### config.mk
export PLATFORM = ihp-sg13g2
export DESIGN_NAME = sign_multiplier
export DESIGN_NICKNAME = d
export VERILOG_FILES = /design/src/rtl/sign_multiplier.sv
export SDC_FILE = /design/constraint.sdc
export NUM_CORES = 1
export LEC_CHECK = 0
export BUFFER_PORTS_ARGS = -buffer_cell sg13g2_buf_4
export CAP_MARGIN = 25
export CORE_ASPECT_RATIO = 1.75
export CORE_MARGIN = 25
export CORE_UTILIZATION = 30
export CTS_CLUSTER_SIZE = 6
export DETAILED_ROUTE_END_ITERATION = 10
export GPL_TIMING_DRIVEN = 0
export PLACE_DENSITY = 0.47
export SYNTH_ARGS = -nofsm -noshare
export SYNTH_HDL_FRONTEND = slang
export SYNTH_SLANG_ARGS = --single-unit
### constraint.sdc
create_clock -name clk -period 5.48 [get_ports clk]
set_clock_uncertainty 0.2 [all_clocks]
set_input_delay 0.822 -clock clk [delete_from_list [all_inputs] [get_ports clk]]
set_output_delay 0.822 -clock clk [all_outputs]
set_load 0.005 [all_outputs]
### src/rtl/sign_multiplier.sv
// Sequential shift-add multiplier with accumulate: product = multiplicand * multiplier + addend.
// One multiplier bit per cycle; signed (two's complement) or unsigned operands selected by sign.
module sign_multiplier #(
  parameter int INPUT_BIT_WIDTH = 8
) (
  input  logic                           clk,
  input  logic                           reset,
  input  logic                           start,
  input  logic [INPUT_BIT_WIDTH-1:0]     multiplicand,
  input  logic [INPUT_BIT_WIDTH-1:0]     multiplier,
  input  logic [INPUT_BIT_WIDTH-1:0]     addend,
  input  logic                           sign,
  output logic                           ready,
  output logic [2*INPUT_BIT_WIDTH-1:0]   product
);

  localparam int N  = INPUT_BIT_WIDTH;
  localparam int CW = (N > 1) ? $clog2(N) : 1;
  localparam logic [CW-1:0] LAST_BIT = CW'(N - 1);

  typedef enum logic [1:0] {
    IDLE,
    RUN,
    FINISH
  } state_t;

  state_t          state;
  logic [N-1:0]    mcand_mag;
  logic [N-1:0]    mplier_sh;
  logic [N-1:0]    addend_q;
  logic            sign_q;
  logic            neg_q;
  logic [2*N-1:0]  acc;
  logic [CW-1:0]   count;

  logic [N-1:0]    mag_a;
  logic [N-1:0]    mag_b;
  logic            neg_in;
  logic [2*N-1:0]  partial;
  logic [2*N-1:0]  signed_acc;
  logic [2*N-1:0]  addend_ext;

  // Magnitudes fit in N unsigned bits, including |-2^(N-1)| = 2^(N-1).
  always_comb begin
    mag_a      = (sign && multiplicand[N-1]) ? -multiplicand : multiplicand;
    mag_b      = (sign && multiplier[N-1])   ? -multiplier   : multiplier;
    neg_in     = sign & (multiplicand[N-1] ^ multiplier[N-1]);
    partial    = {{N{1'b0}}, mcand_mag} << count;
    signed_acc = neg_q ? -acc : acc;
    addend_ext = sign_q ? {{N{addend_q[N-1]}}, addend_q} : {{N{1'b0}}, addend_q};
  end

  always_ff @(posedge clk) begin
    if (reset) begin
      state     <= IDLE;
      ready     <= 1'b1;
      product   <= '0;
      acc       <= '0;
      count     <= '0;
      mcand_mag <= '0;
      mplier_sh <= '0;
      addend_q  <= '0;
      sign_q    <= 1'b0;
      neg_q     <= 1'b0;
    end else begin
      case (state)
        IDLE: begin
          if (start) begin
            mcand_mag <= mag_a;
            mplier_sh <= mag_b;
            addend_q  <= addend;
            sign_q    <= sign;
            neg_q     <= neg_in;
            acc       <= '0;
            count     <= '0;
            ready     <= 1'b0;
            state     <= RUN;
          end
        end
        RUN: begin
          if (mplier_sh[0]) begin
            acc <= acc + partial;
          end
          mplier_sh <= mplier_sh >> 1;
          if (count == LAST_BIT) begin
            state <= FINISH;
          end else begin
            count <= count + 1'b1;
          end
        end
        FINISH: begin
          product <= signed_acc + addend_ext;
          ready   <= 1'b1;
          state   <= IDLE;
        end
        default: begin
          state <= IDLE;
          ready <= 1'b1;
        end
      endcase
    end
  end

endmodule

---- Word-level counts from Yosys, hierarchy flattened ----
Cells that the tools add are included.
operators by class
  add/sub/neg operators ................... 6
  equality and inequality tests ........... 7
  shift operators ......................... 1
  muxes and demuxes ....................... 17
  bitwise operators ....................... 3
  reductions and logical operators ........ 10
operators with widths
  operator                                              count
  2-to-1 mux 16 bit                                     4
  adder 16 bit                                          2
  case mux 16 bit (2 select lines)                      1
  2-to-1 mux 8 bit                                      3
  negation 16 bit                                       1
  negation 8 bit                                        2
  case mux 8 bit (2 select lines)                       1
  left shift 8 x 3 -> 16 bit                            1
  != test 2 bit (second input constant)                 4
  AND reduction 2 bit                                   4
  2-to-1 mux 3 bit                                      2
  case mux 3 bit (2 select lines)                       1
  AND reduction 3 bit                                   2
  2-to-1 mux 2 bit                                      2
  case mux 2 bit (2 select lines)                       1
  adder 3 x 1 -> 3 bit (second input constant)          1
  equality test 3 bit (second input constant)           1
  equality test 2 x 1 -> 1 bit (second input constant)  1
  equality test 2 bit (second input constant)           1
  logical AND 1 bit                                     2
  zero test 2 bit                                       1
  case mux 1 bit (2 select lines)                       1
  nonzero test 2 bit                                    1
  bitwise AND 1 bit                                     1
  3 further kinds                                       3
storage, ports and cells
  flip-flop bits (word level) ............. 64
  input bits .............................. 28
  output and inout bits ................... 17
  logic and storage cells ................. 54

---- Longest topological paths before layout ----
Gate-level depths: netlist (run 1).
  depth in word-level cells ............... 4
  gate-level depth with buffers ........... 16
  gate-level depth less buffers ........... 13

---- Least setup slack after synthesis (run 1) ----
No wires, ideal clock.
  kind .................................... reg2reg
  from .................................... register count[1]
  to ...................................... register acc[15]
  library setup time ...................... 122 ps
  arrival ................................. 2248 ps
  data required time ...................... 5158 ps
  setup slack ............................. 2910 ps
  stages on the path, launching flop included .. 16
  buffers on the path ..................... 2
  period minus slack after synthesis ...... 2570 ps
  cell sequence ........................... dfrbpq_1 > buf_16 > buf_16 > mux2_2 > and2_1 > a21o_2 > a221oi_1 > nand4_1 > a221oi_1 > a21oi_2 > nand4_1 > nand4_1 > a221oi_1 > a21oi_1 > o21ai_1 > mux2_1
on the way
  longest elaborated chain between the ends .. 4
RTL lines
  element                           RTL line  text
  start: declaration                34        logic [CW-1:0] count;
  start signal: assignment          88        count <= count + 1'b1;
  left shift 8 x 3 -> 16 bit        48        partial = {{N{1'b0}}, mcand_mag} << count;
  adder 16 bit                      82        acc <= acc + partial;
  2-to-1 mux 16 bit                 81        if (mplier_sh[0]) begin
  case mux 16 bit (2 select lines)  66        case (state)
  end signal: assignment            82
  end: declaration                  33        logic [2*N-1:0] acc;
No other way between the ends. The select of a mux whose other input is x is not followed.
A chain may end at the register's enable or synchronous reset.

---- Final worst setup path (run 1) ----
  from .................................... register count[0]
  to ...................................... register acc[15]
Same word-level chain as after synthesis.

==> metrics, run 1 <==
outcome=complete, but fails checks; violated checks=fanout limit; launching element type of the critical path=flip-flop; library cell appearing most often on the critical path=sg13g2_nand4_1; reg2reg start=count[0]; starting DRC count in detailed routing=286; WL per Instance=about 27 um; final count of pins violating max slew=0; sequential-to-total area share from yosys stat=0.3173; first-pass detailed-route iteration total=4; crit end category=flip-flop; Max-Cap Viols=0; number of distinct library cell variants in the gate-level netlist after synthesis=41; length of routed Metal3 wiring=8793 um; largest vdd supply drop=roughly 2.6 mV; minimum period implied by the final worst setup slack=3.370 ns; most frequent cells in the layout=105 x sg13g2_nor2_1, 81 x sg13g2_buf_1, 65 x sg13g2_nand2_1, 64 x sg13g2_dfrbpq_1, 64 x sg13g2_tiehi; vias per inst=5.927; area fraction of the dominant cell type after synthesis=0.3173; WP data arrival=around 3.4 ns; crit-path max cell delay=around 0.27 ns; HPWL Detailed=20260 um; area added between synthesis and finish=21.61%; number of buffers created by CTS=17; most common cell after layout, fill and taps aside=sg13g2_nor2_1; Crit path required time=5.46 ns; final weighted congestion of routability-driven global placement=roughly 0.47; unrepaired setup endpoints after global routing=false; total instance count after detailed placement=around 890; clock tree from TritonCTS=done; Reg power frac=0.462; worst hold path class=reg2reg; number of setup violations in the final report=0; number of antenna violations at the first check in global routing=0; post-route non-filler standard cell count=~910; Antenna Violating Nets Remaining=0; maximum buffer depth of the clock tree=2; DR vias=approximately 5400; count of port buffers added during placement=42; Core Area=between 30000 and 40000 um^2; largest driver fanout on the critical path=8; final cell utilization of the core=0.3702; count of antenna diodes in the layout=0; worst hold start=product[1]; net switching share of the total power=0.1922; power per cell area=around 120 nW/um^2; logic gate share of total power=0.108; Static Leak=between 1000 and 1500 nW; number of instances in the synthesized netlist=around 740; post-synthesis sequential element count=64; clock network power share=0.430; transition time at the pin with the least slew margin=0.4356 ns; number of global-route vias before repair=about 5300; Max transition margin=0.8263; clock-pin slew on the worst setup and hold paths=0.03 ns; cell area after synthesis=9883 um^2; fin crit share=0.6150; launching element of the worst setup path=count[0]; standard cell with the maximum stage delay on the critical path=sg13g2_nand4_1; endpoints failing hold=0; sum of overflow across all layers after global routing=0; predominant post-synthesis flop cell=sg13g2_dfrbpq_1; Tot GR Track Use=0.06195; Total Nets Final=938; number of levels the H-tree was split into=4; effective utilization at floorplan=0.3044; global-route wire length before repair=around 37000 um; start-to-end type of the worst setup path=reg2reg; total of warnings raised by yosys=1; Post-CTS Setup Bufs=0; DR DRC count=0; pin count of the biggest net entering global routing=17; Die Height=roughly 290 um; routed length on Metal2=15100 um; clock latency on the worst-skew pair=0.31 ns; count of instances resized after the clock tree is built=0; DRT Wirelength=around 25000 um; row cnt=between 60 and 70; clock tree root driver cell=sg13g2_buf_8; Tot Pwr=approximately 1.4 mW; Syn Area/Cell=roughly 13 um^2; num tapcells=0; final total negative setup slack=0 ns; sw power=0.2752 mW; fraction of final layout cells sized beyond drive strength 1=0.1123; cts hold-fix bufs=0; number of top-level pins=between 40 and 50; synth top area cells=sg13g2_dfrbpq_1 32%, sg13g2_nor2_1 7.7%, sg13g2_o21ai_1 5.7%; max frequency=between 200 and 300 MHz; DIE AREA=between 50000 and 60000 um^2; wire length on Metal4=approximately 950 um; library cell with the largest summed area after synthesis=sg13g2_dfrbpq_1; sink count of the clock tree=between 60 and 70; x dimension of the die=between 150 and 200 um; Pint=1.156 mW; number of max-fanout violations in the final report=1; CP cell instances=buf_16 > buf_1 > inv_1 > buf_1 > a22oi_1 > nand3_1 > a22oi_1 > nand4_1 > a21oi_1 > a221oi_1 > buf_2 > nand4_1 > nand4_1 > a221oi_1 > a21oi_1 > o21ai_1 > mux2_1
==> path summary, 6_finish.rpt <==
kind	cells past startpoint	endpoint	slack, ns
hold reg to reg	2	product[1]	0.1
setup reg to reg	17	acc[15]	2.11
setup / recovery	17	acc[15]	2.11
hold / removal	2	product[1]	0.1
==> registers in the layout (all words and copies together), names as in the netlist <==
name       flops
acc           16
product       16
addend_q       8
mcand_mag      8
mplier_sh      8
count          3
state          2
neg_q          1
ready          1
sign_q         1
==> power by group through the flow <==
stage / Clock [mW] / Combinational [mW] / Sequential, mW
5_1_grt: 0.650 / 0.173 / 0.663
3_3_place_gp: 0 / 0.145 / 0.667
3_5_place_dp: 0 / 0.154 / 0.667
4_1_cts: 0.630 / 0.155 / 0.661
2_1_floorplan: 0 / 0.104 / 0.664
6_report: 0.616 / 0.155 / 0.661
==> cell usage after synthesis (23+ instances only) <==
master,number
sg13g2_nor2_1,105
sg13g2_nand2_1,65
sg13g2_dfrbpq_1,64
sg13g2_o21ai_1,62
sg13g2_a21oi_1,53
sg13g2_nor3_1,40
sg13g2_nand3_1,38
sg13g2_buf_1,37
sg13g2_xnor2_1,36
sg13g2_inv_1,26
sg13g2_a22oi_1,23
sg13g2_nor2b_1,23
==> per-layer routing <==
layer | vias to the layer above | global-route usage | share of wire
Metal3 | 106 | 0.07867 | 0.35
Metal1 | 2866 | - | -
Metal5 | - | 0 | 0
Metal2 | 2410 | 0.1793 | 0.61
Metal4 | 0 | 0.001865 | 0.038
==> metrics by stage <==
stage | cell area, um^2 | setup WS [ns] | hold WS, ns
6_report | 12020 | 2.110 | 0.09607
5_1_grt | 12020 | 1.834 | 0.1163
4_1_cts | 12020 | 2.185 | 0.1004
3_5_place_dp | 11270 | 2.190 | 0.09140
3_3_place_gp | 10950 | 2.536 | 0.08847
2_1_floorplan | 10340 | 2.910 | 0.07864
==> logic make-up (layout without fill, tap and decap cells) <==
family / count (synthesis) / in the layout / synth area share
AO/OA/AOI/OAI: 157 / 157 / 0.1574
XOR/XNOR: 55 / 55 / 0.08079
buffers and inverters: 87 / 190 / 0.08648
flip-flops: 64 / 64 / 0.3173
multiplexers: 20 / 20 / 0.04425
other: 1 / 64 / 0.0007344
AND/OR/NAND/NOR: 358 / 358 / 0.3130
==> final cells by class <==
type | count | area [um^2]
Clock buffer | 17 | 749.3
Sequential cell | 64 | 3135
Buffer | 60 | 705.8
Inverter | 27 | 148.8
Fill cell | 2202 | 20440
Timing Repair Buffer | 86 | 929.0
Tie cell | 64 | 464.5
Multi-Input combinational cell | 590 | 5886
==> critical path: cells and delay by family (launching register included) <==
family | cells | cell delay [ns]
mux | 1 | 0.19
simple gates | 4 | 0.76
flops | 1 | 0.21
buf+inv | 5 | 0.78
compound gates | 7 | 1.12
(Power assumes the default switching activity.)
==> run 2: changes to the inputs <==
- ABC_AREA: unset -> 1
- PLACE_DENSITY: 0.47 -> 0.49
- clock period: 5.48 -> 2.9 ns (I/O delays scaled with it)
==> metrics, run 2 <==
outcome=complete, but fails checks; violated checks=fanout limit; number of buffers created by CTS=17; sum of overflow across all layers after global routing=0; vias per inst=5.464; worst hold start=sign_q; unrepaired setup endpoints after global routing=false; routed length on Metal2=around 10000 um; cell depth of the worst min-delay path=2; number of antenna violations at the first check in global routing=0; most numerous cell types in the synthesized netlist=107 x sg13g2_nand2_1, 73 x sg13g2_a21oi_1, 68 x sg13g2_o21ai_1, 65 x sg13g2_inv_1, 64 x sg13g2_dfrbpq_1; power per cell area=approximately 260 nW/um^2; DIE AREA=between 40000 and 50000 um^2; reg2reg start=count[0]; crit end category=flip-flop; final weighted congestion of routability-driven global placement=between 0.4 and 0.5; count of port buffers added during placement=44; sink count of the clock tree=between 60 and 70; Syn Area/Cell=12.98 um^2; number of distinct library cell variants in the gate-level netlist after synthesis=33; largest driver fanout on the critical path=8; Die Height=around 270 um; Reg power frac=0.473; cts hold-fix bufs=0; clock-pin slew on the worst setup and hold paths=0.03 ns; fraction of final layout cells sized beyond drive strength 1=0.1363; area added between synthesis and finish=24.19%; WL per Instance=between 20 and 25 um; Pint=roughly 2.2 mW; post-synthesis sequential element count=64; worst hold path class=reg2reg; pin count of the biggest net entering global routing=17; WP data arrival=~2.5 ns; pre-CTS worst setup slack=roughly 0.29 ns; transition time at the pin with the least slew margin=0.2788 ns; launching element type of the critical path=flip-flop; maximum buffer depth of the clock tree=2; clock latency on the worst-skew pair=about 0.3 ns; worst reg-to-reg setup slack=0.35 ns; library cell with the largest summed area after synthesis=sg13g2_dfrbpq_1; HPWL Detailed=roughly 15000 um; leading cell type by number of instances after synthesis=sg13g2_nand2_1; Antenna Violating Nets Remaining=0; Crit path required time=roughly 2.9 ns; Max transition margin=0.8888; endpoint of the lowest-slack register-to-register path=acc[15]; Buffers & Inverters on Critical Path=4; number of setup violations in the final report=0; clock tree root driver cell=sg13g2_buf_8; Final Worst Setup Slack=around 0.35 ns; sw power=between 0.5 and 0.6 mW; clock network power share=0.422; start-to-end type of the worst setup path=reg2reg; synth top area cells=sg13g2_dfrbpq_1 38%, sg13g2_nand2_1 9.4%, sg13g2_a21oi_1 8.0%; count of antenna diodes in the layout=0; end point of the worst hold path=sign_q; standard cell with the maximum stage delay on the critical path=sg13g2_dfrbpq_1; library cell appearing most often on the critical path=sg13g2_nand2_2; final cell utilization of the core=0.3831; x dimension of the die=175.7 um; sequential-to-total area share from yosys stat=0.3780; Total Nets Final=approximately 820; minimum period implied by the final worst setup slack=~2.6 ns; length of routed Metal3 wiring=6673 um; number of levels the H-tree was split into=4; global-route wire length before repair=27200 um; cell area after synthesis=just over 8000 um^2; DRT Wirelength=17530 um; Tot Pwr=approximately 2.7 mW; endpoints failing hold=0; effective utilization at floorplan=0.3085; starting DRC count in detailed routing=250; final count of pins violating max slew=0; most common cell after layout, fill and taps aside=sg13g2_nand2_1; CP top delay family=simple AND/OR/NAND/NOR gates; Fill cells=1777; Tot GR Track Use=0.05195; total of warnings raised by yosys=1; row cnt=between 50 and 60; predominant post-synthesis flop cell=sg13g2_dfrbpq_1; fin crit share=0.8804; largest registers in the final layout=acc x16, product x16; net switching share of the total power=0.1863; logic gate share of total power=0.104; Static Leak=1085 nW; Worst Reg2Reg Path Length in Cells=25; most frequent cells in the layout=107 x sg13g2_nand2_1, 73 x sg13g2_a21oi_1, 68 x sg13g2_o21ai_1, 65 x sg13g2_inv_1; final total negative setup slack=0 ns; crit-path max cell delay=around 0.21 ns; wire length on Metal4=410 um; number of top-level pins=45; max frequency=just under 400 MHz; number of global-route vias before repair=roughly 4200; Max-Cap Viols=0; largest vdd supply drop=between 10 and 15 mV; clock tree from TritonCTS=done; total instance count after detailed placement=approximately 770; DR vias=4289; first-pass detailed-route iteration total=5; num tapcells=0; DR DRC count=0; post-route non-filler standard cell count=~800; Core Area=roughly 27000 um^2; number of max-fanout violations in the final report=1; area fraction of the dominant cell type after synthesis=0.3780; number of instances in the synthesized netlist=639
==> run 2: cells by family after synthesis <==
| logic type | share of synthesized area |
|---|---|
| compound gates | 0.1793 |
| xor+xnor | 0.08399 |
| buf+inv | 0.07852 |
| flops | 0.3780 |
| mux | 0.002187 |
| other cells | 0.0008749 |
| simple gates | 0.2771 |
==> run 2: layout make-up <==
type / instances / area [um^2] / area share
Multi-Input combinational cell: 481 / 4502 / 0.4369
Sequential cell: 64 / 3135 / 0.3043
Timing Repair Buffer: 66 / 800.2 / 0.07767
Clock buffer: 17 / 749.3 / 0.07274
Tie cell: 64 / 464.5 / 0.04509
Inverter: 70 / 404.6 / 0.03927
Buffer: 23 / 246.8 / 0.02395
==> run 2: power groups by stage <==
stage	clock network [mW]	registers, mW	logic (mW)
5_1_grt	1.20	1.29	0.318
2_1_floorplan	0	1.29	0.180
3_3_place_gp	0	1.29	0.271
3_5_place_dp	0	1.29	0.285
6_report	1.14	1.28	0.282
4_1_cts	1.17	1.28	0.286
==> run 2: repair_timing <==
item                                    in CTS  in global routing
endpoints found under the setup margin       0                  1
setup buffers                                0                  0
endpoints found under the hold margin        0                  0
resized for setup                            0                  1
==> run 2: worst register-to-register path: stages, from the launching register on <==
cell             delay, ns
sg13g2_dfrbpq_1       0.21
sg13g2_buf_16         0.09
sg13g2_buf_2          0.08
sg13g2_buf_1          0.17
sg13g2_nand2_1        0.09
sg13g2_o21ai_1        0.07
sg13g2_nor2_1         0.06
sg13g2_a21oi_1        0.14
sg13g2_a21oi_1        0.12
sg13g2_nand2_1        0.08
sg13g2_nand2_1        0.07
sg13g2_inv_1          0.05
sg13g2_nand3_1        0.13
sg13g2_nand2_2        0.06
sg13g2_nand3_1        0.11
sg13g2_nand2_2        0.06
sg13g2_nand3_1        0.09
sg13g2_nand2_2        0.07
sg13g2_nand2_2        0.05
sg13g2_nand2_2        0.04
sg13g2_nand3_1        0.14
sg13g2_nand3_1        0.08
sg13g2_nand2_2        0.06
sg13g2_nand2_2        0.04
sg13g2_nand2_2        0.04
sg13g2_nor2_2         0.05
==> run 2: through the flow <==
step	hold slack, ns	cell area (um^2)
global placement	0.09307	9391
floorplan	0.07647	8753
global route	0.08727	10300
CTS	0.08003	10300
detailed placement	0.09043	9551
finish	0.09768	10300
==> run 2: worst max path at each step <==
stage                     startpoint     endpoint  slack (ns)  cells after the start
final                       count[0]      acc[15]        0.35                     25
after global routing        count[0]      acc[15]        0.11                     25
after CTS                      neg_q  product[15]        0.28                     25
after detailed placement       neg_q  product[15]        0.29                     25
after global placement      count[0]      acc[15]        0.53                     21
after floorplan             count[0]      acc[15]        0.80                     20
==> run 2: routing by layer <==
metal	global-route usage	up-vias	part of all wire
Metal1	-	2352	-
Metal5	0	-	0.00068
Metal3	0.07256	70	0.38
Metal4	0.001593	5	0.023
Metal2	0.1415	1862	0.60
==> run 3: changes to the inputs <==
- ABC_AREA: 1 -> 0
- CORE_UTILIZATION: 30 -> 55
- PLACE_DENSITY: 0.49 -> 0.8
- TNS_END_PERCENT: unset -> 10
==> metrics, run 3 (synthesis results as in run 1) <==
pin count of the biggest net entering global routing=17; maximum buffer depth of the clock tree=2; WL per Instance=25.42 um; HPWL Detailed=19170 um; global-route wire length before repair=36440 um; start-to-end type of the worst setup path=reg2reg; sum of overflow across all layers after global routing=0; worst hold path class=reg2reg; number of max-fanout violations in the final report=1; unrepaired setup endpoints after global routing=true; fraction of final layout cells sized beyond drive strength 1=0.1343; clock-pin slew on the worst setup and hold paths=0.03 ns; minimum period implied by the final worst setup slack=2.867 ns; Total Nets Final=between 900 and 1000; clock tree from TritonCTS=done; first-pass detailed-route iteration total=4; number of levels the H-tree was split into=4; fin crit share=0.9886; violated checks=fanout limit; effective utilization at floorplan=0.5639; Static Leak=between 400 and 500 nW; number of setup violations in the final report=0; Max-Cap Viols=0; number of antenna violations at the first check in global routing=0; cts hold-fix bufs=0; count of port buffers added during placement=42; sink count of the clock tree=64; Antenna Violating Nets Remaining=0; clock latency on the worst-skew pair=0.30 ns; largest driver fanout on the critical path=4; starting DRC count in detailed routing=496; max frequency=348.8 MHz; crit end category=flip-flop; reg2reg start=count[1]; transition time at the pin with the least slew margin=roughly 0.39 ns; Die Height=approximately 230 um; worst hold start=product[7]; count of antenna diodes in the layout=0; WP data arrival=between 2 and 3 ns; final cell utilization of the core=0.7048; Tot GR Track Use=0.09339; power per cell area=around 220 nW/um^2; pre-CTS worst setup slack=-0.2989 ns; Crit path required time=roughly 2.9 ns; outcome=complete, but fails checks; Fill cells=roughly 860; number of global-route vias before repair=5347; largest vdd supply drop=about 3.0 mV; final weighted congestion of routability-driven global placement=0.5120; num tapcells=0; Core Area=around 18000 um^2; vias per inst=around 6.5; most common cell after layout, fill and taps aside=sg13g2_nor2_1; total instance count after detailed placement=between 800 and 900; Final Worst Setup Slack=~0.033 ns; row cnt=46; DR vias=~6000; clock tree root driver cell=sg13g2_buf_8; x dimension of the die=~150 um; post-route non-filler standard cell count=938; launching element of the worst setup path=count[1]; Tot Pwr=between 2 and 3 mW; number of top-level pins=45; DIE AREA=34400 um^2; number of buffers created by CTS=17; Max transition margin=0.8451; DR DRC count=0; area added between synthesis and finish=24.99%; endpoints failing hold=0; most frequent cells in the layout=105 x sg13g2_nor2_1, 95 x sg13g2_buf_1, 65 x sg13g2_nand2_1, 64 x sg13g2_tiehi, 62 x sg13g2_o21ai_1; launching element type of the critical path=flip-flop; largest registers in the final layout=acc x16, product x16; DRT Wirelength=around 24000 um; final count of pins violating max slew=0
[run 3: worst paths after layout]
path	endpoint	slack, ns	cells after the start
setup reg to reg	acc[15]	0.03	18
hold / removal	product[7]	0.09	2
hold reg to reg	product[7]	0.09	2
setup / recovery	acc[15]	0.03	18
[run 3: area by class of cell]
class / count / area [um^2] / share of cell area
Multi-Input combinational cell: 590 / 5911 / 0.4786
Sequential cell: 64 / 3141 / 0.2543
Timing Repair Buffer: 118 / 1286 / 0.1041
Clock buffer: 17 / 749.3 / 0.06066
Buffer: 58 / 651.4 / 0.05273
Tie cell: 64 / 464.5 / 0.03760
Inverter: 27 / 148.8 / 0.01204
[run 3: worst max-delay path, cell delays in order, from the launching register on]
cell,delay [ns]
sg13g2_dfrbpq_2,0.20
sg13g2_buf_16,0.08
sg13g2_buf_2,0.10
sg13g2_mux2_2,0.20
sg13g2_a22oi_1,0.13
sg13g2_buf_1,0.11
sg13g2_a21oi_2,0.04
sg13g2_o21ai_1,0.16
sg13g2_nand4_1,0.13
sg13g2_buf_2,0.12
sg13g2_a221oi_1,0.19
sg13g2_a21oi_2,0.13
sg13g2_nand4_1,0.08
sg13g2_nand4_1,0.17
sg13g2_buf_2,0.14
sg13g2_a21oi_2,0.09
sg13g2_o21ai_1,0.13
sg13g2_o21ai_1,0.15
sg13g2_mux2_1,0.19
[run 3: repair_timing]
action	in CTS	in global routing
pin swaps	8	20
setup buffers	9	23
gates resized for setup	6	25
setup endpoints to repair	8	11
[run 3: per-layer routing]
| metal | routed length [um] | vias up | share of wire | track usage |
|---|---|---|---|---|
| Metal2 | 12760 | 2718 | 0.54 | 0.2705 |
| Metal5 | 25 | - | 0.0010 | 0 |
| Metal1 | - | 2949 | - | - |
| Metal4 | 3247 | 7 | 0.14 | 0.02390 |
| Metal3 | 7807 | 393 | 0.33 | 0.1039 |
[run 3: through the flow]
step	cell area, um^2	hold slack, ns	TNS, ns
after floorplan	10340	0.07864	0
after global placement	10950	0.08720	0
after detailed placement	11270	0.09158	-1.051
after CTS	12110	0.07500	0
after global routing	12350	0.06287	-0.3315
final	12350	0.09404	0
[run 3: report_power, final]
group / total [mW] / internal (mW) / switching, mW
Sequential: 1.25 / 1.23 / 0.0169
Clock: 1.15 / 0.824 / 0.321
Combinational: 0.304 / 0.133 / 0.171
